The PDK used here is ASAP7 with modified .lib files: the timing, capacitance and power values were changed, while the .lef, .gds and wire RC files are unchanged. All results below are for the modified .lib, and differ from what the original PDK gives.

### src/rtl/operand_fetch_pkg.sv
// Shared defaults and FSM state type for the operand fetch stage.
package operand_fetch_pkg;

  localparam int DATA_W_DEF = 32;
  localparam int ADDR_W_DEF = 5;
  localparam int CNT_W_DEF  = 16;
  localparam int REG_ZERO   = 0;

  typedef enum logic [1:0] {
    ST_EMPTY = 2'd0,
    ST_FULL  = 2'd1,
    ST_STALL = 2'd2
  } of_state_e;

endpackage

### src/rtl/of_bypass_mux.sv
// Resolves one source operand from the zero register, EX/MEM bypasses or the register file.
module of_bypass_mux
  import operand_fetch_pkg::*;
#(
  parameter int DATA_W = DATA_W_DEF,
  parameter int ADDR_W = ADDR_W_DEF
) (
  input  logic [ADDR_W-1:0] idx,
  input  logic [DATA_W-1:0] rf_data,
  input  logic              ex_wen,
  input  logic              ex_load,
  input  logic [ADDR_W-1:0] ex_rd,
  input  logic [DATA_W-1:0] ex_data,
  input  logic              mem_wen,
  input  logic [ADDR_W-1:0] mem_rd,
  input  logic [DATA_W-1:0] mem_data,
  output logic [DATA_W-1:0] data
);

  // A load in EX has no data yet; the hazard logic stalls instead of bypassing it.
  always_comb begin
    data = rf_data;
    if (idx == ADDR_W'(REG_ZERO))
      data = '0;
    else if (ex_wen && !ex_load && (ex_rd == idx))
      data = ex_data;
    else if (mem_wen && (mem_rd == idx))
      data = mem_data;
  end

endmodule

### src/rtl/operand_fetch.sv
// Operand fetch stage: register-file read, EX/MEM forwarding, load-use stall, one-entry output register.
//
// state    | meaning
// ST_EMPTY | output register holds no bundle
// ST_FULL  | output register holds a valid bundle for EX
// ST_STALL | load-use hazard pending, output register drained
module operand_fetch
  import operand_fetch_pkg::*;
#(
  parameter int DATA_W = DATA_W_DEF,
  parameter int ADDR_W = ADDR_W_DEF,
  parameter int CNT_W  = CNT_W_DEF
) (
  input  logic              clk,
  input  logic              rst_n,
  input  logic              in_valid,
  output logic              in_ready,
  input  logic [ADDR_W-1:0] in_rs,
  input  logic [ADDR_W-1:0] in_rt,
  input  logic [ADDR_W-1:0] in_rd,
  input  logic              in_wen,
  input  logic              in_load,
  output logic [ADDR_W-1:0] rf_raddr1,
  output logic [ADDR_W-1:0] rf_raddr2,
  input  logic [DATA_W-1:0] rf_rdata1,
  input  logic [DATA_W-1:0] rf_rdata2,
  input  logic              ex_wen,
  input  logic              ex_load,
  input  logic [ADDR_W-1:0] ex_rd,
  input  logic [DATA_W-1:0] ex_data,
  input  logic              mem_wen,
  input  logic [ADDR_W-1:0] mem_rd,
  input  logic [DATA_W-1:0] mem_data,
  output logic              out_valid,
  input  logic              out_ready,
  output logic [DATA_W-1:0] out_op1,
  output logic [DATA_W-1:0] out_op2,
  output logic [ADDR_W-1:0] out_rd,
  output logic              out_wen,
  output logic              out_load,
  output logic [CNT_W-1:0]  stall_cnt
);

  of_state_e         state;
  logic              hazard;
  logic              accept;
  logic [DATA_W-1:0] op1;
  logic [DATA_W-1:0] op2;

  assign rf_raddr1 = in_rs;
  assign rf_raddr2 = in_rt;

  assign hazard = in_valid & ex_wen & ex_load & (ex_rd != ADDR_W'(REG_ZERO)) &
                  ((ex_rd == in_rs) | (ex_rd == in_rt));
  assign out_valid = (state == ST_FULL);
  assign in_ready  = !hazard & (!out_valid | out_ready);
  assign accept    = in_valid & in_ready;

  of_bypass_mux #(.DATA_W(DATA_W), .ADDR_W(ADDR_W)) u_mux1 (
    .idx(in_rs), .rf_data(rf_rdata1),
    .ex_wen(ex_wen), .ex_load(ex_load), .ex_rd(ex_rd), .ex_data(ex_data),
    .mem_wen(mem_wen), .mem_rd(mem_rd), .mem_data(mem_data),
    .data(op1)
  );

  of_bypass_mux #(.DATA_W(DATA_W), .ADDR_W(ADDR_W)) u_mux2 (
    .idx(in_rt), .rf_data(rf_rdata2),
    .ex_wen(ex_wen), .ex_load(ex_load), .ex_rd(ex_rd), .ex_data(ex_data),
    .mem_wen(mem_wen), .mem_rd(mem_rd), .mem_data(mem_data),
    .data(op2)
  );

  always_ff @(posedge clk or negedge rst_n) begin
    if (!rst_n) begin
      state     <= ST_EMPTY;
      out_op1   <= '0;
      out_op2   <= '0;
      out_rd    <= '0;
      out_wen   <= 1'b0;
      out_load  <= 1'b0;
      stall_cnt <= '0;
    end else begin
      if (hazard && (stall_cnt != '1))
        stall_cnt <= stall_cnt + 1'b1;
      if (accept) begin
        state    <= ST_FULL;
        out_op1  <= op1;
        out_op2  <= op2;
        out_rd   <= in_rd;
        out_wen  <= in_wen;
        out_load <= in_load;
      end else if (state != ST_FULL || out_ready) begin
        // Bubble: nothing accepted and the held bundle (if any) has been taken.
        state <= hazard ? ST_STALL : ST_EMPTY;
      end
    end
  end

endmodule

### config.mk
export PLATFORM = asap7
export DESIGN_NAME = operand_fetch
export DESIGN_NICKNAME = d
export VERILOG_FILES = /design/src/rtl/operand_fetch_pkg.sv /design/src/rtl/of_bypass_mux.sv /design/src/rtl/operand_fetch.sv
export SDC_FILE = /design/constraint.sdc
export NUM_CORES = 1
export LEC_CHECK = 0
export BC_NLDM_LIB_FILES = /design/modified/asap7sc7p5t_AO_RVT_FF_nldm_211120.lib /design/modified/asap7sc7p5t_INVBUF_RVT_FF_nldm_220122.lib /design/modified/asap7sc7p5t_OA_RVT_FF_nldm_211120.lib /design/modified/asap7sc7p5t_SIMPLE_RVT_FF_nldm_211120.lib /design/modified/asap7sc7p5t_SEQ_RVT_FF_nldm_220123.lib
export BUFFER_PORTS_ARGS = -buffer_cell BUFx4_ASAP7_75t_R
export CELL_PAD_IN_SITES_DETAIL_PLACEMENT = 0
export CELL_PAD_IN_SITES_GLOBAL_PLACEMENT = 1
export CORE_MARGIN = 1
export CORE_UTILIZATION = 23
export CORNER = BC
export CTS_BUF_LIST = BUFx8_ASAP7_75t_R
export CTS_CLUSTER_SIZE = 12
export DETAILED_ROUTE_END_ITERATION = 7
export HOLD_SLACK_MARGIN = 6.0
export PLACE_DENSITY_LB_ADDON = 0.2
export SETUP_SLACK_MARGIN = 10.0
export SLEW_MARGIN = 20
export SYNTH_ARGS = -nofsm -noshare
export SYNTH_HDL_FRONTEND = slang
export SYNTH_SLANG_ARGS = --single-unit
### constraint.sdc
# times in ps, capacitances in fF
create_clock -name clk -period 406 [get_ports clk]
set_input_delay 20.3 -clock clk [delete_from_list [all_inputs] [get_ports clk]]
set_output_delay 20.3 -clock clk [all_outputs]
set_load 3 [all_outputs]
### asap7_excerpts/config.mk
# From asap7/config.mk (excerpt)
# A value set with ?= is a default, which the design's own settings replace.
export DONT_USE_CELLS          = *x1p*_ASAP7* *xp*_ASAP7*
export DONT_USE_CELLS          += SDF* ICG*
export IO_PLACER_H             ?= M4
export IO_PLACER_V             ?= M5
export MIN_ROUTING_LAYER       ?= M2
export MIN_CLK_ROUTING_LAYER   ?= M4
export MAX_ROUTING_LAYER       ?= M7
### asap7_excerpts/tech.lef
# From asap7/lef/asap7_tech_1x_201209.lef (excerpt)
LAYER M1
  TYPE ROUTING ;
  DIRECTION VERTICAL ;
  PITCH 0.036 ;
  WIDTH 0.018 ;
END M1
LAYER M2
  TYPE ROUTING ;
  DIRECTION HORIZONTAL ;
  WIDTH 0.018 ;
  PITCH 0.045 0.036 ;
END M2
LAYER M3
  TYPE ROUTING ;
  DIRECTION VERTICAL ;
  PITCH 0.036 ;
  WIDTH 0.018 ;
END M3
LAYER M4
  TYPE ROUTING ;
  DIRECTION HORIZONTAL ;
  PITCH 0.048 ;
  WIDTH 0.024 ;
END M4
LAYER M5
  TYPE ROUTING ;
  DIRECTION VERTICAL ;
  PITCH 0.048 ;
  WIDTH 0.024 ;
END M5
LAYER M6
  TYPE ROUTING ;
  DIRECTION HORIZONTAL ;
  PITCH 0.064 ;
  WIDTH 0.032 ;
END M6
LAYER M7
  TYPE ROUTING ;
  DIRECTION VERTICAL ;
  PITCH 0.064 ;
  WIDTH 0.032 ;
  TYPE ROUTING ;
  DIRECTION VERTICAL ;
END M7
# From asap7/lef/asap7sc7p5t_28_R_1x_220121a.lef (excerpt)
SITE asap7sc7p5t
  CLASS CORE ;
  SIZE 0.054 BY 0.270 ;
END asap7sc7p5t
### asap7_excerpts/setRC.tcl
# From asap7/setRC.tcl (excerpt)
# kohm/um and fF/um, for estimates until the routed wires are extracted.
set_layer_rc -layer M2 -resistance 4.62311E-02 -capacitance 1.84542E-01
set_layer_rc -layer M3 -resistance 3.63251E-02 -capacitance 1.53955E-01
set_layer_rc -layer M4 -resistance 2.03083E-02 -capacitance 1.89434E-01
set_layer_rc -layer M5 -resistance 1.93005E-02 -capacitance 1.71593E-01
set_layer_rc -layer M6 -resistance 1.18619E-02 -capacitance 1.76146E-01
set_layer_rc -layer M7 -resistance 1.25311E-02 -capacitance 1.47030E-01
set_wire_rc -signal -resistance 3.23151E-02 -capacitance 1.73323E-01
set_wire_rc -clock -resistance 5.13971E-02 -capacitance 1.44549E-01
### asap7_excerpts/modified/cells.lib
/* Modified .lib (not the original ASAP7 values) */
/* Excerpt of the modified library that the flow read. Cells: for some kinds of gate, the type with
   the most total area after synthesis of run 1. It also covers part of the worst setup path after
   synthesis of run 1. Some of that path's arcs have their delay table, with only the index points
   near the path's slews and loads. Of an arc's conditions, only those that set its delay on the
   path are kept. Further tables are examples, with their first few index points only. All files
   have the units and conditions of the first. Everything else is left out. */
/* /design/modified/asap7sc7p5t_AO_RVT_FF_nldm_211120.lib (modified) */
library (asap7sc7p5t_AO_RVT_FF_nldm_211120) {
  delay_model : table_lookup;
  capacitive_load_unit (1,ff);
  leakage_power_unit : "1pW";
  time_unit : "1ps";
  voltage_unit : "1V";
  input_threshold_pct_fall : 50;
  input_threshold_pct_rise : 50;
  nom_voltage : 0.77;
  output_threshold_pct_fall : 50;
  output_threshold_pct_rise : 50;
  slew_lower_threshold_pct_fall : 10;
  slew_lower_threshold_pct_rise : 10;
  slew_upper_threshold_pct_fall : 90;
  slew_upper_threshold_pct_rise : 90;
  lu_table_template (delay_template_7x7_x1) {
    variable_1 : input_net_transition;
    variable_2 : total_output_net_capacitance;
  }
  power_lut_template (power_template_7x7_x1) {
    variable_1 : input_transition_time;
    variable_2 : total_output_net_capacitance;
  }
  cell (AO221x1_ASAP7_75t_R) {
    area : 0.1458;
    pin (Y) {
      direction : output;
      function : "(A1 * A2) + (B1 * B2) + (C)";
      timing () {
        related_pin : "B1";
        timing_sense : positive_unate;
        timing_type : combinational;
        when : "(A1 * !A2 * B2 * !C)";
        cell_rise (delay_template_7x7_x1) {
          index_1 ("10, 20");
          index_2 ("0.72, 1.44");
          values ( \
            "27.0711, 30.9145", \
            "31.2255, 35.0575" \
          );
        }
      }
    }
    pin (A1) {
      direction : input;
      capacitance : 0.508666;
    }
    pin (A2) {
      direction : input;
      capacitance : 0.475506;
    }
    pin (B1) {
      direction : input;
      capacitance : 0.553322;
    }
    pin (B2) {
      direction : input;
      capacitance : 0.521458;
    }
    pin (C) {
      direction : input;
      capacitance : 0.51838;
    }
  }
  cell (AO32x1_ASAP7_75t_R) {
    area : 0.11664;
    leakage_power () {
      value : 76.9968;
    }
    pin (Y) {
      direction : output;
      function : "(A1 * A2 * A3) + (B1 * B2)";
      internal_power () {
        related_pin : "B2";
        when : "(!A1 * !A2 * !A3 * B1)";
        rise_power (power_template_7x7_x1) {
          index_1 ("5, 10");
          index_2 ("0.72, 1.44");
          values ( \
            "0.109307, 0.113283", \
            "0.106196, 0.109895" \
          );
        }
      }
    }
    pin (A1) {
      direction : input;
      capacitance : 0.539255;
    }
    pin (A2) {
      direction : input;
      capacitance : 0.455645;
    }
    pin (A3) {
      direction : input;
      capacitance : 0.501925;
    }
    pin (B1) {
      direction : input;
      capacitance : 0.471332;
    }
    pin (B2) {
      direction : input;
      capacitance : 0.429796;
    }
  }
}
/* /design/modified/asap7sc7p5t_INVBUF_RVT_FF_nldm_220122.lib (modified) */
library (asap7sc7p5t_INVBUF_RVT_FF_nldm_211120) {
  lu_table_template (delay_template_7x7_x1) {
    variable_1 : input_net_transition;
    variable_2 : total_output_net_capacitance;
  }
  cell (BUFx2_ASAP7_75t_R) {
    area : 0.0729;
    leakage_power () {
      value : 56.5361;
    }
    pin (Y) {
      direction : output;
      function : "A";
    }
    pin (A) {
      direction : input;
      capacitance : 0.594353;
    }
  }
  cell (BUFx3_ASAP7_75t_R) {
    area : 0.08748;
    pin (Y) {
      direction : output;
      function : "A";
      timing () {
        related_pin : "A";
        timing_sense : positive_unate;
        timing_type : combinational;
        cell_rise (delay_template_7x7_x1) {
          index_1 ("20, 40, 80");
          index_2 ("2.88, 5.76, 11.52, 23.04");
          values ( \
            "21.5189, 25.0851, 31.56, 44.2135", \
            "25.9881, 29.5944, 36.1828, 48.7802", \
            "31.8052, 35.5087, 42.1222, 54.7953" \
          );
        }
      }
    }
    pin (A) {
      direction : input;
      capacitance : 0.714318;
    }
  }
  cell (INVx1_ASAP7_75t_R) {
    area : 0.04374;
    leakage_power () {
      value : 21.8529;
    }
    pin (Y) {
      direction : output;
      function : "!A";
      timing () {
        related_pin : "A";
        timing_sense : negative_unate;
        timing_type : combinational;
        cell_rise (delay_template_7x7_x1) {
          index_1 ("10, 20");
          index_2 ("0.72, 1.44, 2.88");
          values ( \
            "10.0519, 13.3341, 19.1341", \
            "13.2032, 17.563, 24.4329" \
          );
        }
      }
    }
    pin (A) {
      direction : input;
      capacitance : 0.724739;
    }
  }
}
/* /design/modified/asap7sc7p5t_OA_RVT_FF_nldm_211120.lib (modified) */
library (asap7sc7p5t_OA_RVT_FF_nldm_211120) {
  lu_table_template (delay_template_7x7_x1) {
    variable_1 : input_net_transition;
    variable_2 : total_output_net_capacitance;
  }
  cell (OAI21x1_ASAP7_75t_R) {
    area : 0.11664;
    leakage_power () {
      value : 59.5235;
    }
    pin (Y) {
      direction : output;
      function : "(!A1 * !A2) + (!B)";
      timing () {
        related_pin : "A1";
        timing_sense : negative_unate;
        timing_type : combinational;
        cell_rise (delay_template_7x7_x1) {
          index_1 ("5, 10");
          index_2 ("0.72, 1.44, 2.88");
          values ( \
            "11.0549, 13.8331, 19.2081", \
            "13.2378, 15.9723, 21.3639" \
          );
        }
      }
    }
    pin (A1) {
      direction : input;
      capacitance : 1.12768;
    }
    pin (A2) {
      direction : input;
      capacitance : 0.981817;
    }
    pin (B) {
      direction : input;
      capacitance : 1.25479;
    }
  }
}
/* /design/modified/asap7sc7p5t_SIMPLE_RVT_FF_nldm_211120.lib (modified) */
library (asap7sc7p5t_SIMPLE_RVT_FF_nldm_250407) {
  lu_table_template (delay_template_7x7) {
    variable_1 : input_net_transition;
    variable_2 : total_output_net_capacitance;
  }
  power_lut_template (power_template_7x7) {
    variable_1 : input_transition_time;
    variable_2 : total_output_net_capacitance;
  }
  cell (AND2x2_ASAP7_75t_R) {
    area : 0.08748;
    cell_leakage_power : 114.237;
    leakage_power () {
      value : 114.237;
    }
    pin (Y) {
      direction : output;
      function : "(A * B)";
      timing () {
        related_pin : "A";
        timing_sense : positive_unate;
        timing_type : combinational;
        cell_rise (delay_template_7x7) {
          index_1 ("5, 10, 20");
          index_2 ("1.44, 2.88, 5.76");
          values ( \
            "12.4608, 14.5945, 18.2751", \
            "13.2926, 15.4242, 19.0999", \
            "14.7769, 16.9198, 20.6065" \
          );
        }
      }
    }
    pin (A) {
      direction : input;
      capacitance : 0.650356;
    }
    pin (B) {
      direction : input;
      capacitance : 0.663563;
    }
  }
  cell (NAND3x1_ASAP7_75t_R) {
    area : 0.16038;
    cell_leakage_power : 81.8722;
    leakage_power () {
      value : 81.8722;
    }
    pin (Y) {
      direction : output;
      function : "(!A) + (!B) + (!C)";
      timing () {
        related_pin : "A";
        timing_sense : negative_unate;
        timing_type : combinational;
        cell_rise (delay_template_7x7) {
          index_1 ("5, 10");
          index_2 ("0.72, 1.44, 2.88");
          values ( \
            "5.98887, 7.80086, 11.2278", \
            "7.33235, 9.10081, 12.5304" \
          );
        }
      }
    }
    pin (A) {
      direction : input;
      capacitance : 1.43489;
    }
    pin (B) {
      direction : input;
      capacitance : 1.39578;
    }
    pin (C) {
      direction : input;
      capacitance : 1.34674;
    }
  }
  cell (NOR2x1_ASAP7_75t_R) {
    area : 0.08748;
    cell_leakage_power : 50.0015;
    leakage_power () {
      value : 50.0015;
    }
    pin (Y) {
      direction : output;
      function : "(!A * !B)";
      timing () {
        related_pin : "A";
        timing_sense : negative_unate;
        timing_type : combinational;
        cell_rise (delay_template_7x7) {
          index_1 ("5, 10, 20");
          index_2 ("0.72, 1.44");
          values ( \
            "7.2763, 9.30214", \
            "8.58328, 10.6738", \
            "10.2671, 12.7595" \
          );
        }
      }
    }
    pin (A) {
      direction : input;
      capacitance : 1.23107;
    }
    pin (B) {
      direction : input;
      capacitance : 1.24773;
    }
  }
  cell (OR3x1_ASAP7_75t_R) {
    area : 0.08748;
    cell_leakage_power : 47.3244;
    leakage_power () {
      value : 47.3244;
    }
    pin (Y) {
      direction : output;
      function : "(A) + (B) + (C)";
      internal_power () {
        related_pin : "C";
        rise_power (power_template_7x7) {
          index_1 ("5, 10");
          index_2 ("0.72, 1.44");
          values ( \
            "0.27169, 0.280581", \
            "0.264926, 0.271996" \
          );
        }
      }
    }
    pin (A) {
      direction : input;
      capacitance : 0.725601;
    }
    pin (B) {
      direction : input;
      capacitance : 0.680638;
    }
    pin (C) {
      direction : input;
      capacitance : 0.717357;
    }
  }
  cell (OR5x1_ASAP7_75t_R) {
    area : 0.11664;
    pin (Y) {
      direction : output;
      function : "(A) + (B) + (C) + (D) + (E)";
      timing () {
        related_pin : "B";
        timing_sense : positive_unate;
        timing_type : combinational;
        cell_fall (delay_template_7x7) {
          index_1 ("20, 40");
          index_2 ("2.88, 5.76, 11.52");
          values ( \
            "32.7251, 39.874, 52.2535", \
            "36.2012, 43.3715, 55.787" \
          );
        }
      }
    }
    pin (A) {
      direction : input;
      capacitance : 0.629747;
    }
    pin (B) {
      direction : input;
      capacitance : 0.579951;
    }
    pin (C) {
      direction : input;
      capacitance : 0.577726;
    }
    pin (D) {
      direction : input;
      capacitance : 0.578177;
    }
    pin (E) {
      direction : input;
      capacitance : 0.62343;
    }
  }
  cell (TIEHIx1_ASAP7_75t_R) {
    area : 0.04374;
    cell_leakage_power : 0.821604;
    leakage_power () {
      value : 0.821604;
    }
    pin (H) {
      direction : output;
      function : "1";
    }
  }
  cell (XNOR2x2_ASAP7_75t_R) {
    area : 0.16038;
    cell_leakage_power : 131.21;
    leakage_power () {
      value : 131.21;
    }
    pin (Y) {
      direction : output;
      function : "(A * B) + (!A * !B)";
      timing () {
        related_pin : "B";
        timing_sense : non_unate;
        timing_type : combinational;
        cell_rise (delay_template_7x7) {
          index_1 ("10, 20");
          index_2 ("1.44, 2.88");
          values ( \
            "27.62, 30.4979", \
            "30.9655, 33.8417" \
          );
        }
      }
    }
    pin (A) {
      direction : input;
      capacitance : 0.984838;
    }
    pin (B) {
      direction : input;
      capacitance : 0.923049;
    }
  }
}
/* /design/modified/asap7sc7p5t_SEQ_RVT_FF_nldm_220123.lib (modified) */
library (asap7sc7p5t_SEQ_RVT_FF_nldm_220123) {
  lu_table_template (delay_template_7x7) {
    variable_1 : input_net_transition;
    variable_2 : total_output_net_capacitance;
  }
  power_lut_template (passive_power_template_7x1) {
    variable_1 : input_transition_time;
  }
  cell (DFFASRHQNx1_ASAP7_75t_R) {
    area : 0.37908;
    leakage_power () {
      value : 236.432;
    }
    pin (QN) {
      direction : output;
      function : "IQN";
      timing () {
        related_pin : "CLK";
        timing_sense : non_unate;
        timing_type : rising_edge;
        cell_fall (delay_template_7x7) {
          index_1 ("5, 10, 20");
          index_2 ("1.44, 2.88, 5.76");
          values ( \
            "44.4848, 51.4323, 62.0289", \
            "46.1757, 53.124, 63.7174", \
            "49.2513, 56.209, 66.803" \
          );
        }
      }
    }
    pin (CLK) {
      direction : input;
      capacitance : 0.558499;
      internal_power () {
        when : "(!D * !RESETN * !SETN * !QN)";
        rise_power (passive_power_template_7x1) {
          index_1 ("5, 10");
          values ( \
            "0.3345, 0.32966" \
          );
        }
      }
    }
    pin (D) {
      direction : input;
      capacitance : 0.692006;
    }
    pin (RESETN) {
      direction : input;
      capacitance : 0.891229;
    }
    pin (SETN) {
      direction : input;
      capacitance : 1.29255;
    }
    ff (IQN,IQNN) {
      clear : "!SETN";
      clocked_on : "CLK";
      next_state : "!D";
      preset : "!RESETN";
    }
  }
}
Results with the modified .lib:
# == The excerpt's cells in the synthesized netlist of run 1 ==
# synth_cell_usage
lib_cell,n,area_um2
DFFASRHQNx1,89,33.738
OR3x1,102,8.923
AO32x1,61,7.115
AND2x2,70,6.124
INVx1,102,4.461
BUFx2,42,3.062
XNOR2x2,15,2.406
OR5x1,6,0.700
BUFx3,7,0.612
AO221x1,4,0.583
OAI21x1,5,0.583
NOR2x1,4,0.350
NAND3x1,2,0.321
TIEHIx1,1,0.044
other types (21),131,13.530
all cells,641,82.552

# == Cell delays on the worst setup path before layout of run 1 ==
# OpenSTA, ideal clock, no wires.
# synth_launch
path_kind,register to register
launch_clk_at_ps,0.0
# synth_arcs
lib_cell,arc,edge_in_out,input_slew_ps,load_cap_fF,arc_delay_ps,t_out_ps
DFFASRHQNx1,CLK->QN,rise->fall,0.0,4.50,55.7,55.7
OR5x1,B->Y,fall->fall,38.0,3.87,38.3,94.0
OR4x1,C->Y,fall->fall,23.2,2.66,29.4,123.5
INVx1,A->Y,fall->rise,17.0,0.55,11.3,134.8
AO221x1,B1->Y,rise->rise,13.0,1.42,32.0,166.8
BUFx3,A->Y,rise->rise,20.3,7.93,27.6,194.4
OR3x1,C->Y,rise->rise,23.5,1.57,14.9,209.3
XNOR2x2,B->Y,rise->rise,10.3,0.69,26.2,235.6
# synth_capture
arrival_time_ps,235.6
t_required_ps,389.6
slack_ps,154.0

Results with the modified .lib:
==> impl_metrics.toml, run 1 <==
[outcome]
status = "complete, no violations"

[synth]
yosysUniqueCellTypes = 35
synth_top_area_cell = "DFFASRHQNx1"
mappedNetlistArea_um2 = 82.6
synth.top_cell.area_share_pct = 40.9
ys_ff_latch = 89
syn_inst = 641
synth_seq_area_share_pct = 40.9
postSynth.asyncResetShare_pct = 100
synth_area_per_cell_um2 = 0.129
ys_warn_count = 1
synth_area_leaders = "DFFASRHQNx1, OR3x1, AO32x1, AO21x1, AND2x2"
synth_ff_type = "DFFASRHQNx1"

[finish]
stdcell_area_um2 = 116
nNetsFinal = 1123
diodes = 0
fill_cells = 1777
final_layout_size_suffix_gt1_share_pct = 41.1
fin_util_pct = 32.9
area_delta_synth_final_pct = 40.3

[setup_path]
crit_type = "reg -> reg"
cp.required_ps = 446
reg2reg_to = "stall_cnt[4]$_DFFE_PN0P_"
crit_slowest_cell = "AO221x1"
arrival_ps = 330
r2r_cells = 6
path_cells = "OR5x1 -> OR4x1 -> INVx1 -> AO221x1 -> OR5x1 -> XNOR2x1"
cp.buffers_inverters = 1
crit_top_cell = "OR5x1"
rr_startpoint = "stall_cnt[1]$_DFFE_PN0P_"
startpoint = "stall_cnt[1]$_DFFE_PN0P_"
endpoint_kind = "flip-flop"
cpPeakStageDelay_ps = 70
critPathMaxFanout = 11
worstSetupStartpointType = "flip-flop"
crit_family = "simple AND/OR/NAND/NOR gates"
r2r_setup_slack_ps = 116

[floorplanning]
floorplan.initialDensity_pct = 23.4
die_area_um2 = 439
die_h_um = 20.9
io_pins = 261
dieWidth_um = 20.9
rows = 69
core-area_um2 = 352

[sta]
max_slew_margin_pct = 42.2
hold_viol = 0
fin_setup_tns_ps = 0
final-setup-viol-count = 0
slew_violations = 0
rsz0062_at_grt = "false"
worst_slew_pin_slew_ps = 185
finalWorstSetupSlack_ps = 116
skew_ps = 3.24
fmax_mhz = 3450
layout_min_cycle_time_ps = 290
final.period_utilization_pct = 71.4

[drt]
routedWlPerCell_um = 2.74
m4WireLength_um = 315
wl_m2_mm = 1.15
routed.top_layer = "M5"
first_iter_violations = 160
drc_errors = 0
wl_mm = 3.02
routed_via_density = 6.86
m3WireLength_mm = 1.34
drtPass1Iterations = 4
ant_nets = 0
route.vias.total = 7562

[place]
dp_hpwl_mm = 2.14
io_buffers = 260
pre_cts_slack_ps = 83.7
place_area_um2 = 113
globalplace.congestion = 0.543

[hold_path]
hold_path_class = "in -> reg"
hold_start = "ex_data[7]"
min_path_cells = 3
hold_path_end = "out_op1[7]$_DFFE_PN0P_"

[global_route]
grt_pass1_wl_mm = 4.30
track_usage_pct = 8.21
grt_pass1_vias = 7170
grt_max_degree = 72
grt_overflow = 0

[clocking]
cts_buffers = 9
clockRootBuffer = "BUFx8"
cts_tree = "done"
cts.sinks = 89
clockBufferDepth = 2
clk_pin_slew_ps = 20
cts_max_level = 3
insertion_delay_ps = 54
cts_resized = 0

[pwr]
p_leak_nw = 56.4
power.density_mw_per_mm2 = 7450
ir_drop_mv = 2.16

[run]
maxCapViolations = 0
[cells in the mapped netlist, types with 7 or more instances]
library cell	count
AO21x1	73
DFFASRHQNx1	89
AND2x2	70
AO32x1	61
XNOR2x2	15
INVx1	102
BUFx3	7
AND3x1	8
BUFx6f	9
OR4x1	9
OR3x1	102
BUFx2	42
[cells by family after synthesis]
logic type / share of synthesized area [%]
AO/OA/AOI/OAI: 19.4
buffers and inverters: 11.5
AND/OR/NAND/NOR: 23.4
flip-flops: 40.9
XOR/XNOR: 4.73
other: 0.0530
[layout by cell type (no fill, tap or decap), types with 2 or more instances in the layout]
| cell | count |
|---|---|
| BUFx4 | 260 |
| AO21x1 | 73 |
| XNOR2x2 | 15 |
| BUFx6f | 4 |
| AO221x1 | 4 |
| BUFx8 | 9 |
| XNOR2x1 | 4 |
| NAND2x1 | 2 |
| AND3x2 | 2 |
| XOR2x2 | 5 |
| AND2x2 | 70 |
| DFFASRHQNx1 | 89 |
| BUFx2 | 11 |
| NOR2x1 | 4 |
| AND3x1 | 8 |
| INVx4 | 2 |
| AND4x1 | 4 |
| INVx1 | 102 |
| OA21x2 | 2 |
| OR5x1 | 6 |
| OR4x1 | 9 |
| NAND3x1 | 2 |
| TIEHIx1 | 89 |
| AO32x2 | 3 |
| OAI21x1 | 5 |
| BUFx3 | 4 |
| AO32x1 | 61 |
| INVx3 | 2 |
| OR3x1 | 102 |
[final cells by class]
type,count,area (um^2),share of cell area [%]
Tie cell,89,3.89,3.36
Tap cell,138,4.02,3.47
Timing Repair Buffer,279,28.3,24.4
Inverter,103,4.52,3.90
Clock buffer,9,1.57,1.36
Sequential cell,89,33.7,29.1
Multi-Input combinational cell,390,39.3,33.9
Clock inverter,6,0.539,0.466
[how the worst max path moves through the flow]
stage                                           to  slack, ps  depth (start not counted)
after floorplan           stall_cnt[6]$_DFFE_PN0P_        154                          7
after global placement     out_op2[17]$_DFFE_PN0P_         84                          7
after detailed placement   out_op2[17]$_DFFE_PN0P_         84                          7
after CTS                 stall_cnt[4]$_DFFE_PN0P_        119                          6
after global routing      stall_cnt[4]$_DFFE_PN0P_        109                          6
final                     stall_cnt[4]$_DFFE_PN0P_        116                          6
[worst reg2reg max path: cells and delay by family (launching register included)]
kind | cells | stage delay [ps]
buffers and inverters | 1 | 14
XOR/XNOR | 1 | 20
AO/OA/AOI/OAI | 1 | 70
AND/OR/NAND/NOR | 3 | 109
flip-flops | 1 | 64
[power by group]
| group | leakage, nW | internal, mW | total, mW | switching, mW |
|---|---|---|---|---|
| Sequential | 12.5 | 0.315 | 0.334 | 0.0188 |
| Combinational | 42.8 | 0.137 | 0.313 | 0.176 |
| Clock | 1.16 | 0.0734 | 0.216 | 0.143 |
[registers in the layout (all words and copies together) (netlist names)]
register / flops
out_load: 1
out_op1: 32
out_op2: 32
out_rd: 5
out_wen: 1
stall_cnt: 16
state: 2
[per-stage QoR]
| step | std cells | hold WS [ps] | power [mW] |
|---|---|---|---|
| floorplan | 729 | 1.71 | 0.518 |
| global placement | 1077 | 42.1 | 0.657 |
| detailed placement | 1077 | 41.3 | 0.656 |
| CTS | 1103 | 9.12 | 0.874 |
| global route | 1103 | 8.30 | 0.897 |
| finish | 1103 | 11.2 | 0.863 |
[layer usage]
| layer | up-vias | global-route usage (%) |
|---|---|---|
| M1 | 2767 | - |
| M2 | 4161 | 17.5 |
| M3 | 468 | 15.2 |
| M4 | 166 | 4.08 |
| M5 | 0 | 3.80 |
| M6 | 0 | 0 |
| M7 | - | 0 |
[timing repair]
item | CTS | global route
hold buffers | 11 | 0
hold endpoints to repair | 49 | 0
setup buffers | 0 | 0
endpoints found under the setup margin | 0 | 0
No activity file was read; power rests on OpenSTA's default activity.
==> run 2: changes to the inputs <==
==> constraint.sdc (replaced) <==
# times in ps, capacitances in fF
create_clock -name clk -period 240 [get_ports clk]
set_input_delay 12 -clock clk [delete_from_list [all_inputs] [get_ports clk]]
set_output_delay 12 -clock clk [all_outputs]
set_load 3 [all_outputs]
Results with the modified .lib:
==> run 2 against run 1 <==
Effect of this change:
- power is 74% higher
- utilization is 2.6 points higher
- clock-buffer cell count stayed put
- clock skew is 1.6 ps higher
- cell count is 8.8% higher
- critical path type unchanged
==> impl_metrics.toml, run 2 (synthesis results as in run 1) <==
[setup_path]
arrival_ps = 270
r2r_cells = 7
path_cells = "OR5x1 -> OR4x1 -> INVx1 -> AO221x1 -> BUFx6f -> OR3x1 -> XNOR2x2"
rr_startpoint = "stall_cnt[3]$_DFFE_PN0P_"
crit_slowest_cell = "DFFASRHQNx1"
endpoint_kind = "flip-flop"
startpoint = "stall_cnt[3]$_DFFE_PN0P_"
worstSetupStartpointType = "flip-flop"
cpPeakStageDelay_ps = 51
cp.required_ps = 283
critPathMaxFanout = 11
crit_type = "reg -> reg"

[global_route]
grt_max_degree = 39
track_usage_pct = 8.42
grt_pass1_vias = 7624
grt_overflow = 0
grt_pass1_wl_mm = 4.45

[drt]
drc_errors = 0
ant_nets = 0
routed_via_density = 6.79
route.vias.total = 8146
first_iter_violations = 135
routedWlPerCell_um = 2.61
wl_mm = 3.13
drtPass1Iterations = 4

[finish]
area_delta_synth_final_pct = 51.5
nNetsFinal = 1219
multiInputGateArea_um2 = 39.3
layout_common_cells = "BUFx4, INVx1, OR3x1"
finalNonFillerCells = 1200
reg_top3 = "out_op1 (32), out_op2 (32), stall_cnt (16)"
fill_cells = 1846
final_layout_size_suffix_gt1_share_pct = 46.6
layout_commonest_cell = "BUFx4"
regArea_um2 = 33.7
diodes = 0

[sta]
fin_setup_tns_ps = 0
fmax_mhz = 4400
slew_violations = 0
rsz0062_at_grt = "true"
hold-worst-slack_ps = 7.53
final.period_utilization_pct = 94.7
hold_viol = 0
skew_ps = 4.84
max_slew_margin_pct = 33.9
layout_min_cycle_time_ps = 227
finalWorstSetupSlack_ps = 12.7
final-setup-viol-count = 0
worst_slew_pin_slew_ps = 212

[clocking]
clockBufferDepth = 2
cts_max_level = 3
clk_pin_slew_ps = 21
cts.sinks = 89
clockRootBuffer = "BUFx8"
cts_buffers = 9
cts_tree = "done"
insertion_delay_ps = 57

[place]
dp_hpwl_mm = 2.34
io_buffers = 260
globalplace.congestion = 0.576
dpl.cell_count = 1129
pre_cts_slack_ps = -26.9

[hold_path]
hold_start = "rf_rdata2[3]"
hold_path_class = "in -> reg"
min_path_cells = 3

[outcome]
status = "complete, no violations"

[floorplanning]
dieWidth_um = 20.9
rows = 69
floorplan.initialDensity_pct = 23.4
core-area_um2 = 352
io_pins = 261
die_h_um = 20.9
die_area_um2 = 439

[pwr]
ir_drop_mv = 3.51
p_leak_nw = 62.4
power.density_mw_per_mm2 = 12000
p_total_mw = 1.51

[run]
maxCapViolations = 0
run 2: changes by cell type in the layout (fill, tap and decap cells not counted), sizes merged:
cell     previous run  this run
CKINVDC             0         2
BUF               288       384
INV               109       108
run 2: power by group:
| group | switching (mW) | total (mW) | leakage (nW) | internal [mW] |
|---|---|---|---|---|
| logic | 0.316 | 0.571 | 48.7 | 0.255 |
| clock network | 0.250 | 0.378 | 1.22 | 0.127 |
| registers | 0.0248 | 0.557 | 12.5 | 0.532 |
run 2: worst max-delay path, delay by kind of cell, from the launching register on:
kind                      cells  cell delay [ps]
DFF                           1               51
AOI/OAI and AO/OA             1               30
xor gates and xnor gates      1               27
and+or+nand+nor               3               71
buffers and inverters         2               33
run 2: routing by layer:
metal / vias up / track usage (%) / routed length (um)
M1: 2959 / - / -
M2: 4486 / 19.8 / 1280
M3: 533 / 15.1 / 1350
M4: 168 / 3.42 / 310
M5: 0 / 3.27 / 182
M6: 0 / 0 / 0
M7: - / 0 / 0
run 2: area by class of cell:
cell class	instances	share of cell area [%]
flip-flops and latches	89	27.0
multi-input cells	390	31.4
repair buffers	375	29.6
well taps	138	3.22
inverters	103	3.61
clock inverters	7	0.851
tie cells	89	3.11
clock buffers	9	1.26
run 2: worst paths after layout:
check | to | slack, ps
max | stall_cnt[9]$_DFFE_PN0P_ | 13
max reg2reg | stall_cnt[9]$_DFFE_PN0P_ | 13
max in group asynchronous | state[1]$_DFFE_PN0P_ | 149
min in group asynchronous | out_op1[27]$_DFFE_PN0P_ | 13
min reg2reg | stall_cnt[15]$_DFFE_PN0P_ | 45
min | out_op2[3]$_DFFE_PN0P_ | 8
run 2: what timing repair did:
| item | in CTS | in global routing |
|---|---|---|
| gates resized for setup | 2 | 0 |
| pin swaps | 2 | 0 |
| setup buffers | 3 | 0 |
| endpoints found under the setup margin | 3 | 5 |
| hold endpoints to repair | 108 | 0 |
| hold buffers | 53 | 0 |
run 2: stage by stage:
step	area, um^2	utilization [%]
2_1_floorplan	86.4	-
3_3_place_gp	118	33.6
3_5_place_dp	118	33.6
4_1_cts	125	35.5
5_1_grt	125	35.5
6_report	125	35.5
